`src/rtl/rst_seq_pkg.sv`:
```
// Shared types and sizing helpers for the reset sequencer.
// No logic; constants only.
// Imported by rst_sequencer.
package rst_seq_pkg;

    typedef enum logic [2:0] {
        ASSERT = 3'd0,
        SEQ    = 3'd1,
        RUN    = 3'd2,
        HOLD   = 3'd3,
        DONE   = 3'd4
    } rst_seq_state_e;

    localparam int STAT_W = 8;

    // Counter must hold the larger of the two stage lengths without wrapping.
    function automatic int CNT_W(input int stage_dly, input int soft_hold);
        int m;
        m = (stage_dly > soft_hold) ? stage_dly : soft_hold;
        return $clog2(m + 1);
    endfunction

endpackage

```
`src/rtl/rst_sync.sv`:
```
// Reset deassertion synchronizer: assertion is immediate, release takes SYNC_STAGES edges.
// Latency: SYNC_STAGES rising edges from reset_n release to sync_rst_n high.
// Backpressure: none.
module rst_sync #(
    parameter int SYNC_STAGES = 2
) (
    input  logic clk,
    input  logic reset_n,
    output logic sync_rst_n
);

    logic [SYNC_STAGES-1:0] chain_q;

    always_ff @(posedge clk or negedge reset_n) begin
        if (!reset_n) begin
            chain_q <= '0;
        end else begin
            chain_q <= {chain_q[SYNC_STAGES-2:0], 1'b1};
        end
    end

    assign sync_rst_n = chain_q[SYNC_STAGES-1];

endmodule

```
`src/rtl/rst_sequencer.sv`:
```
// Releases NUM_OUT downstream resets in ascending order, STAGE_DLY edges apart; soft reset via 4-phase req/ack.
// Latency: bit i rises SYNC_STAGES + (i+1)*STAGE_DLY edges after reset_n release (SOFT_HOLD + (i+1)*STAGE_DLY after a soft request).
// Backpressure: soft_rst_req is only sampled in RUN; ack holds until req drops. RST_SEQ_STATUS_EN adds soft_rst_cnt.
module rst_sequencer
    import rst_seq_pkg::*;
#(
    parameter int NUM_OUT     = 4,
    parameter int STAGE_DLY   = 16,
    parameter int SYNC_STAGES = 2,
    parameter int SOFT_HOLD   = 8
) (
    input  logic               clk,
    input  logic               reset_n,
    input  logic               soft_rst_req,
    output logic               soft_rst_ack,
    output logic [NUM_OUT-1:0] rst_n_out,
    output logic               all_released,
`ifdef RST_SEQ_STATUS_EN
    output logic [STAT_W-1:0]  soft_rst_cnt,
`endif
    output logic               busy
);

    localparam int CW    = CNT_W(STAGE_DLY, SOFT_HOLD);
    localparam int IDX_W = (NUM_OUT > 1) ? $clog2(NUM_OUT) : 1;

    localparam logic [CW-1:0]    STAGE_LAST = CW'(STAGE_DLY - 1);
    localparam logic [CW-1:0]    HOLD_LAST  = CW'(SOFT_HOLD - 1);
    localparam logic [IDX_W-1:0] LAST_IDX   = IDX_W'(NUM_OUT - 1);

    logic sync_rst_n;

    rst_seq_state_e     state_q, state_d;
    logic [CW-1:0]      cnt_q, cnt_d;
    logic [CW-1:0]      seq_cnt;
    logic [IDX_W-1:0]   idx_q, idx_d;
    logic [NUM_OUT-1:0] out_q, out_d;
    logic               soft_q, soft_d;

    rst_sync #(
        .SYNC_STAGES (SYNC_STAGES)
    ) u_rst_sync (
        .clk        (clk),
        .reset_n    (reset_n),
        .sync_rst_n (sync_rst_n)
    );

    always_ff @(posedge clk or negedge reset_n) begin
        if (!reset_n) begin
            state_q <= ASSERT;
            cnt_q   <= '0;
            idx_q   <= '0;
            out_q   <= '0;
            soft_q  <= 1'b0;
        end else begin
            state_q <= state_d;
            cnt_q   <= cnt_d;
            idx_q   <= idx_d;
            out_q   <= out_d;
            soft_q  <= soft_d;
        end
    end

    always_comb begin
        state_d = state_q;
        cnt_d   = cnt_q;
        idx_d   = idx_q;
        out_d   = out_q;
        soft_d  = soft_q;
        // The edge that first sees sync_rst_n high is the first delay cycle of stage 0.
        seq_cnt = (state_q == ASSERT) ? '0 : cnt_q;

        case (state_q)
            ASSERT, SEQ: begin
                if (state_q == SEQ || sync_rst_n) begin
                    if (seq_cnt == STAGE_LAST) begin
                        out_d[idx_q] = 1'b1;
                        cnt_d        = '0;
                        if (idx_q == LAST_IDX) begin
                            idx_d   = '0;
                            state_d = soft_q ? DONE : RUN;
                        end else begin
                            idx_d   = idx_q + IDX_W'(1);
                            state_d = SEQ;
                        end
                    end else begin
                        cnt_d   = seq_cnt + CW'(1);
                        state_d = SEQ;
                    end
                end
            end
            RUN: begin
                if (soft_rst_req) begin
                    state_d = HOLD;
                    out_d   = '0;
                    cnt_d   = '0;
                    idx_d   = '0;
                    soft_d  = 1'b1;
                end
            end
            HOLD: begin
                if (cnt_q == HOLD_LAST) begin
                    state_d = SEQ;
                    cnt_d   = '0;
                    idx_d   = '0;
                end else begin
                    cnt_d = cnt_q + CW'(1);
                end
            end
            DONE: begin
                if (!soft_rst_req) begin
                    state_d = RUN;
                    soft_d  = 1'b0;
                end
            end
            default: begin
                state_d = ASSERT;
            end
        endcase
    end

    assign rst_n_out    = out_q;
    assign all_released = &out_q;
    assign busy         = (state_q != RUN);
    assign soft_rst_ack = (state_q == DONE);

`ifdef RST_SEQ_STATUS_EN
    logic [STAT_W-1:0] stat_q;

    always_ff @(posedge clk or negedge reset_n) begin
        if (!reset_n) begin
            stat_q <= '0;
        end else if (state_q != DONE && state_d == DONE && stat_q != {STAT_W{1'b1}}) begin
            stat_q <= stat_q + STAT_W'(1);
        end
    end

    assign soft_rst_cnt = stat_q;
`endif

endmodule

```
`config.mk`:
```
export PLATFORM = ihp-sg13g2
export DESIGN_NAME = rst_sequencer
export DESIGN_NICKNAME = d
export VERILOG_FILES = /design/src/rtl/rst_seq_pkg.sv /design/src/rtl/rst_sync.sv /design/src/rtl/rst_sequencer.sv
export SDC_FILE = /design/constraint.sdc
export NUM_CORES = 1
export LEC_CHECK = 0
export ABC_CLOCK_PERIOD_IN_PS = 1550
export BUFFER_PORTS_ARGS = -buffer_cell sg13g2_buf_4
export CORE_AREA = 20 20 83 86
export CTS_CLUSTER_SIZE = 7
export DETAILED_ROUTE_END_ITERATION = 7
export DIE_AREA = 0 0 103 106
export GPL_ROUTABILITY_DRIVEN = 0
export HOLD_SLACK_MARGIN = 0.02
export REMOVE_ABC_BUFFERS = 1
export SYNTH_ARGS = -nofsm -noshare
export SYNTH_HDL_FRONTEND = slang
export SYNTH_HIERARCHICAL = 1
export SYNTH_SLANG_ARGS = --single-unit
```
`constraint.sdc`:
```
create_clock -name clk -period 1.55 [get_ports clk]
set_clock_uncertainty 0.15 [all_clocks]
set_input_delay 0.2325 -clock clk [delete_from_list [all_inputs] [get_ports clk]]
set_output_delay 0.2325 -clock clk [all_outputs]
set_load 0.005 [all_outputs]
```
==> results.md, run 1 <==
| Metric | This run | Unit |
| --- | --- | --- |
| Routed len/inst | 22.8 | um |
| Largest stage delay on the critical path | 230 | ps |
| Startpoint types | flip-flop | - |
| Drc violations | 0 | - |
| Unique masters post-synth | 25 | - |
| Maximum level of the CTS H-tree | 2 | - |
| Core footprint | 3770 | um^2 |
| Clock Path Buffers | 2 | - |
| Setup TNS | 0 | ps |
| Placed Cells incl. Taps | 111 | - |
| Post-synthesis sequential area ratio | 0.525 | - |
| Min-delay worst type | reg2reg | - |
| Buffers inserted during post-CTS setup optimization | 0 | - |
| Cell count after synthesis | 99 | - |
| Die Area | 10900 | um^2 |
| Critical path arrival | 910 | ps |
| Worst rel slew slack | 0.905 | - |
| Most frequent standard cell in the layout excluding fill and tap cells | sg13g2_dfrbpq_1 | - |
| Cell area after layout | 1800 | um^2 |
| Clock latency of the later-clocked register in the worst-skew pair | 190 | ps |
| Area growth syn-to-layout | 13.4 | % |
| Overall power of the completed layout | 1.51 | mW |
| Filler instances | 244 | - |
| Violation count after the first detailed-route iteration | 44 | - |
| Highest ir drop seen on vdd | 4970 | uV |
| RSZ-0062 raised after global routing | false | - |
| Largest fanout on the critical path | 6 | - |
| Storage cell area | 833 | um^2 |
| Ys Warns | 4 | - |
| I/O pin count | 10 | - |
| Worst Tran Pin Value | 237 | ps |
| Combined global-route utilization of all metal layers | 0.0381 | - |
| Antenna diode count | 0 | - |
| Final worst path period share | 0.836 | - |
| Effective utilization at floorplan | 0.421 | - |
| DP Worst Slack | 327 | ps |
| Layout cell share with drive strength beyond 1 | 0.143 | - |
| Via-to-Cell Ratio | 6.14 | - |
| Post-synth top area cell | sg13g2_dfrbpq_1 | - |
| Highest-count cells in the layout ignoring fill and taps | sg13g2_dfrbpq_1 (17), sg13g2_nand2_1 (12), sg13g2_inv_1 (12) | - |
| Synthesis-stage register bit count | 17 | - |
| Count of placed standard cells in the final layout, fillers left out | 119 | - |
| Final worst path period need | 1300 | ps |
| Clock Sink Count | 17 | - |
| Hold-fix buffers at CTS | 0 | - |
| Number of max-fanout violations in the final report | 0 | - |
| Start-to-end type of the worst setup path | reg2out | - |
| Number of port buffers | 9 | - |
| TritonRoute pass-1 iters | 4 | - |
| Tap cell instance count | 0 | - |
| Cells traversed along the worst timing path | buf_1 -> nor2_1 -> nand2_1 -> buf_4 | - |
| Number of gates resized after cts | 0 | - |
| Clock-pin slew on the worst setup and hold paths | 50 | ps |
| Area taken by multi-input logic gates | 675 | um^2 |
| Worst Slack Setup Final | 255 | ps |
| Highest achievable clock rate | 772 | MHz |
| Avg Inst Size Synth | 16.0 | um^2 |
| Number of rows created at floorplan | 16 | - |
| Count of maximum capacitance violations | 0 | - |
| Instance area at placement | 1740 | um^2 |
| Pin count of the biggest net entering global routing | 9 | - |
| Wirelength, routed | 2.71 | mm |
| Total power density per cell area | 838 | nW/um^2 |
| Status | finished, final reports clean | - |
| Library cell contributing the largest single delay on the critical path | sg13g2_dfrbpq_1 | - |
| Endpoint required time on the critical path | 1170 | ps |
| Synth top area cells | sg13g2_dfrbpq_1 (52%), sg13g2_o21ai_1 (5.7%), sg13g2_nand2_1 (5.5%), sg13g2_nor2_1 (4.1%), sg13g2_a21oi_1 (3.4%) | - |
| Share of the synthesized area in the top cell type | 0.525 | - |
| Number of nets with antenna violations after routing | 0 | - |
| Grt ovf | 0 | - |
| Number of antenna violations at the first check in global routing | 0 | - |
| Nature of the critical path endpoint | output pin | - |
| Detailed-route via count | 731 | - |
| Wire length of the first global-routing pass | 4.42 | mm |
| Count of pins over their slew limit | 0 | - |
| CTS root buffer | sg13g2_buf_2 | - |
| Total standard cell area after synthesis | 1590 | um^2 |
| Final Net Count | 121 | - |
| Final Setup Violations | 0 | - |
| TritonCTS clock tree | built | - |
| Die Width | 103 | um |
| CTS buffer count | 5 | - |
| DIE HEIGHT | 106 | um |
| Vias in the first global route | 727 | - |
| HPWL after DPL | 2.03 | mm |
| Final number of hold-violating endpoints | 0 | - |
| P_leak | 129 | nW |
registers in the layout, summed over array words and instances (netlist names):
register            cells
u_rst_sync/chain_q      2
cnt_q                   5
rst_n_out               4
soft_q                  1
idx_q                   2
state_q                 3
layout make-up:
type                       instances  area share
inverter                           9      0.0272
sequential                        17       0.463
clock buffer                       5      0.0252
multi-input combinational         69       0.375
clock inverter                     3     0.00907
timing repair buffer              15      0.0968
tie                                1     0.00403
per-stage QoR:
step	hold slack, ps	util
2_1_floorplan	33.6	-
3_3_place_gp	35.7	0.461
3_5_place_dp	38.0	0.461
4_1_cts	52.2	0.477
5_1_grt	56.8	0.477
6_report	50.1	0.477
worst paths after layout:
kind | start | end | slack, ps | cells past startpoint
setup / recovery | state_q[0] | busy | 250 | 4
hold / removal | u_rst_sync/chain_q[0] | u_rst_sync/chain_q[1] | 50 | 0
setup reg to reg | cnt_q[0] | state_q[2] | 300 | 4
hold reg to reg | u_rst_sync/chain_q[0] | u_rst_sync/chain_q[1] | 50 | 0
max in group asynchronous | reset_n | state_q[2] | 890 | 2
min in group asynchronous | reset_n | u_rst_sync/chain_q[0] | 80 | 1
routing by layer:
metal	global-route usage	routed length, um	vias up
Metal5	0	0	-
Metal4	0	15	0
Metal3	0.0606	1170	6
Metal2	0.0975	1530	337
Metal1	-	-	388
cells by family after synthesis:
group           share of synthesized area
simple gates                        0.243
compound gates                      0.135
flops                               0.525
buf+inv                            0.0457
mux                                0.0469
other cells                       0.00457
report_power, final:
group	internal [mW]	switching [mW]
registers	0.796	0.120
logic	0.226	0.193
clock network	0.0699	0.103
cells in the mapped netlist:
master	number
sg13g2_nand3b_1	1
sg13g2_and4_1	1
sg13g2_tiehi	1
sg13g2_buf_2	1
sg13g2_mux2_1	3
sg13g2_and2_1	1
sg13g2_buf_1	2
sg13g2_inv_1	9
sg13g2_a21oi_1	6
sg13g2_nor2_1	9
sg13g2_nor2b_1	2
sg13g2_a22oi_1	4
sg13g2_a21o_1	2
sg13g2_nand2b_1	4
sg13g2_mux2_2	1
sg13g2_nand2_1	12
sg13g2_nand3_1	5
sg13g2_o21ai_1	10
sg13g2_nor4_2	1
sg13g2_or2_1	1
sg13g2_nand4_1	2
sg13g2_dfrbpq_1	17
sg13g2_and3_1	1
sg13g2_nor4_1	2
sg13g2_or2_2	1
worst max-delay path: cells and delay by family, from the launching register on:
family,cells,cell delay [ps]
and+or+nand+nor,2,250
DFF,1,230
buffers and inverters,2,250
(Power assumes the default switching activity.)
==> run 2: changes to the inputs <==
--- a/config.mk
+++ b/config.mk
@@ -5,7 +5,8 @@
 export SDC_FILE = /design/constraint.sdc
 export NUM_CORES = 1
 export LEC_CHECK = 0
-export ABC_CLOCK_PERIOD_IN_PS = 1550
+export ABC_AREA = 1
+export ABC_CLOCK_PERIOD_IN_PS = 1200
 export BUFFER_PORTS_ARGS = -buffer_cell sg13g2_buf_4
 export CORE_AREA = 20 20 83 86
 export CTS_CLUSTER_SIZE = 7
==> constraint.sdc (replaced) <==
create_clock -name clk -period 1.2 [get_ports clk]
set_clock_uncertainty 0.15 [all_clocks]
set_input_delay 0.18 -clock clk [delete_from_list [all_inputs] [get_ports clk]]
set_output_delay 0.18 -clock clk [all_outputs]
set_load 0.005 [all_outputs]
==> run 2 against run 1 <==
The flow now finishes with violations (negative setup slack); setup slack got worse by 280 ps; cell area rose by 16%; hold slack got worse by 17 ps.
==> results.md, run 2 <==
| Metric | This run | Unit |
| --- | --- | --- |
| Status | complete, but fails checks | - |
| Violated checks | negative setup slack | - |
| Avg Inst Size Synth | 14.1 | um^2 |
| Startpoint types | flip-flop | - |
| Power share of the sequential group | 0.598 | - |
| Number of rows created at floorplan | 16 | - |
| Nature of the critical path endpoint | flip-flop | - |
| Number of nets with antenna violations after routing | 0 | - |
| Worst rel slew slack | 0.906 | - |
| Vias in the first global route | 866 | - |
| Flop-to-flop setup slack | -20 | ps |
| Min-delay worst type | in2reg | - |
| Share of the synthesized area in the top cell type | 0.491 | - |
| Effective utilization at floorplan | 0.450 | - |
| Total standard cell area after synthesis | 1700 | um^2 |
| Post-synth top area cell | sg13g2_dfrbpq_1 | - |
| Routed len/inst | 19.0 | um |
| Worst Slack Setup Final | -20.3 | ps |
| Largest register FFs | 5 | - |
| Worst Tran Pin Value | 235 | ps |
| TritonCTS clock tree | built | - |
| Synth top area cells | sg13g2_dfrbpq_1 (49%), sg13g2_nand2_1 (14%), sg13g2_o21ai_1 (4.8%), sg13g2_nand3_1 (4.3%), sg13g2_inv_1 (3.9%) | - |
| Most instantiated library cell after synthesis | sg13g2_nand2_1 | - |
| DP Worst Slack | 27.1 | ps |
| Synth Flop Type | sg13g2_dfrbpq_1 | - |
| P_leak | 118 | nW |
| Commonest cells post-synth | sg13g2_nand2_1 (32), sg13g2_dfrbpq_1 (17), sg13g2_inv_1 (12) | - |
| Pin count of the biggest net entering global routing | 9 | - |
| Grt ovf | 0 | - |
| Unique masters post-synth | 21 | - |
| Area growth syn-to-layout | 23.2 | % |
| Internal power of the cells | 1.34 | mW |
| HPWL after DPL | 2.17 | mm |
| Antenna diode count | 0 | - |
| Total power density per cell area | 879 | nW/um^2 |
| Final number of hold-violating endpoints | 0 | - |
| Die Area | 10900 | um^2 |
| Cell count after synthesis | 120 | - |
| Final worst path period share | 1.02 | - |
| Proportion of power drawn by the clock network | 0.124 | - |
| Count of maximum capacitance violations | 0 | - |
| Synthesis-stage register bit count | 17 | - |
| Clock Path Buffers | 2 | - |
| Endpoint required time on the critical path | 1130 | ps |
| Filler instances | 210 | - |
| Overall power of the completed layout | 1.84 | mW |
| I/O pin count | 10 | - |
| Gate power share | 0.278 | - |
| Most flop-heavy register | cnt_q | - |
| Layout cell share with drive strength beyond 1 | 0.228 | - |
| Wire length of the first global-routing pass | 4.64 | mm |
| Clock latency of the later-clocked register in the worst-skew pair | 190 | ps |
| Largest fanout on the critical path | 4 | - |
| Count of pins over their slew limit | 0 | - |
| Final Setup Violations | 6 | - |
| Clock-pin slew on the worst setup and hold paths | 60 | ps |
| Net load switching power | 0.494 | mW |
| Most frequent standard cell in the layout excluding fill and tap cells | sg13g2_nand2_1 | - |
| Highest-count cells in the layout ignoring fill and taps | sg13g2_nand2_1 (26), sg13g2_buf_1 (18), sg13g2_inv_1 (15) | - |
| DIE HEIGHT | 106 | um |
| Final design utilization | 0.554 | - |
| CTS buffer count | 5 | - |
| Tap cell instance count | 0 | - |
| Core footprint | 3770 | um^2 |
| Maximum level of the CTS H-tree | 2 | - |
| Number of max-fanout violations in the final report | 0 | - |
| CTS root buffer | sg13g2_buf_2 | - |
| Number of port buffers | 9 | - |
| Switching part of the total power | 0.269 | - |
| Final Net Count | 160 | - |
| Drc violations | 0 | - |
| Violation count after the first detailed-route iteration | 91 | - |
| Instance area at placement | 1890 | um^2 |
| Number of antenna violations at the first check in global routing | 0 | - |
| TritonRoute pass-1 iters | 4 | - |
| Die Width | 103 | um |
| Via-to-Cell Ratio | 5.53 | - |
| Start-to-end type of the worst setup path | reg2reg | - |
| Wirelength, routed | 3.00 | mm |
| Final worst path period need | 1220 | ps |
| Highest achievable clock rate | 819 | MHz |
| Combined global-route utilization of all metal layers | 0.0392 | - |
| Cell area after layout | 2090 | um^2 |
| RSZ-0062 raised after global routing | true | - |
| Ys Warns | 4 | - |
| Highest ir drop seen on vdd | 7120 | uV |
| Post-synthesis sequential area ratio | 0.491 | - |
| Detailed-route via count | 874 | - |
| Clock Sink Count | 17 | - |
| Critical path arrival | 1150 | ps |
==> run 2: stage by stage <==
stage               setup TNS, ps  hold slack, ps  instances
floorplan                       0            33.6        119
global placement                0            36.4        139
detailed placement              0            40.3        139
CTS                             0            23.8        148
global route                 -747            21.4        158
finish                      -67.7            33.1        158
==> run 2: worst paths after layout <==
path / start / end / depth (start not counted)
min: soft_rst_req / state_q[2] / 3
min in group asynchronous: reset_n / idx_q[0] / 2
max: state_q[2] / idx_q[0] / 9
max reg2reg: state_q[2] / idx_q[0] / 9
max in group asynchronous: reset_n / cnt_q[3] / 3
min reg2reg: u_rst_sync/chain_q[0] / u_rst_sync/chain_q[1] / 0
==> run 2: area by class of cell <==
cell class,count,area [um^2],share of cell area
Multi-Input combinational cell,88,787,0.377
Sequential cell,17,838,0.401
Inverter,13,76.2,0.0365
Timing Repair Buffer,31,319,0.153
Clock inverter,3,16.3,0.00781
Clock buffer,5,45.4,0.0217
Tie cell,1,7.26,0.00347
==> run 2: logic make-up after synthesis <==
group,Yosys count,synth area share
simple gates,71,0.358
buf+inv,14,0.0535
compound gates,17,0.0930
other cells,1,0.00428
flops,17,0.491
==> run 2: worst max-delay path, cell delays in order (launching register included) <==
cell             delay [ps]
sg13g2_dfrbpq_2         220
sg13g2_inv_4             40
sg13g2_nand2_2           40
sg13g2_nor2_2            50
sg13g2_nand2_2           50
sg13g2_nand3_1          170
sg13g2_buf_1            120
sg13g2_nor2b_2          100
sg13g2_nand3_1          110
sg13g2_nand2_2           50
==> run 2: what timing repair did <==
item                                    in CTS  in global routing
hold buffers                                 1                  0
pin swaps                                    0                  4
endpoints found under the setup margin       3                 15
setup buffers                                0                 10
hold endpoints to repair                     1                  0
gates resized for setup                      3                  9
==> run 2: per-layer routing <==
metal | global-route usage | wire (um) | part of all wire | up-vias
Metal3 | 0.0642 | 1200 | 0.40 | 14
Metal2 | 0.0975 | 1740 | 0.58 | 386
Metal1 | - | - | - | 474
Metal5 | 0 | 0 | 0 | -
Metal4 | 0 | 53 | 0.018 | 0
==> run 2: power groups by stage <==
stage	Sequential (mW)	Clock (mW)	Combinational, mW
floorplan	1.09	0	0.313
global placement	1.10	0	0.483
detailed placement	1.11	0	0.479
CTS	1.10	0.233	0.485
global route	1.11	0.255	0.573
finish	1.10	0.227	0.510
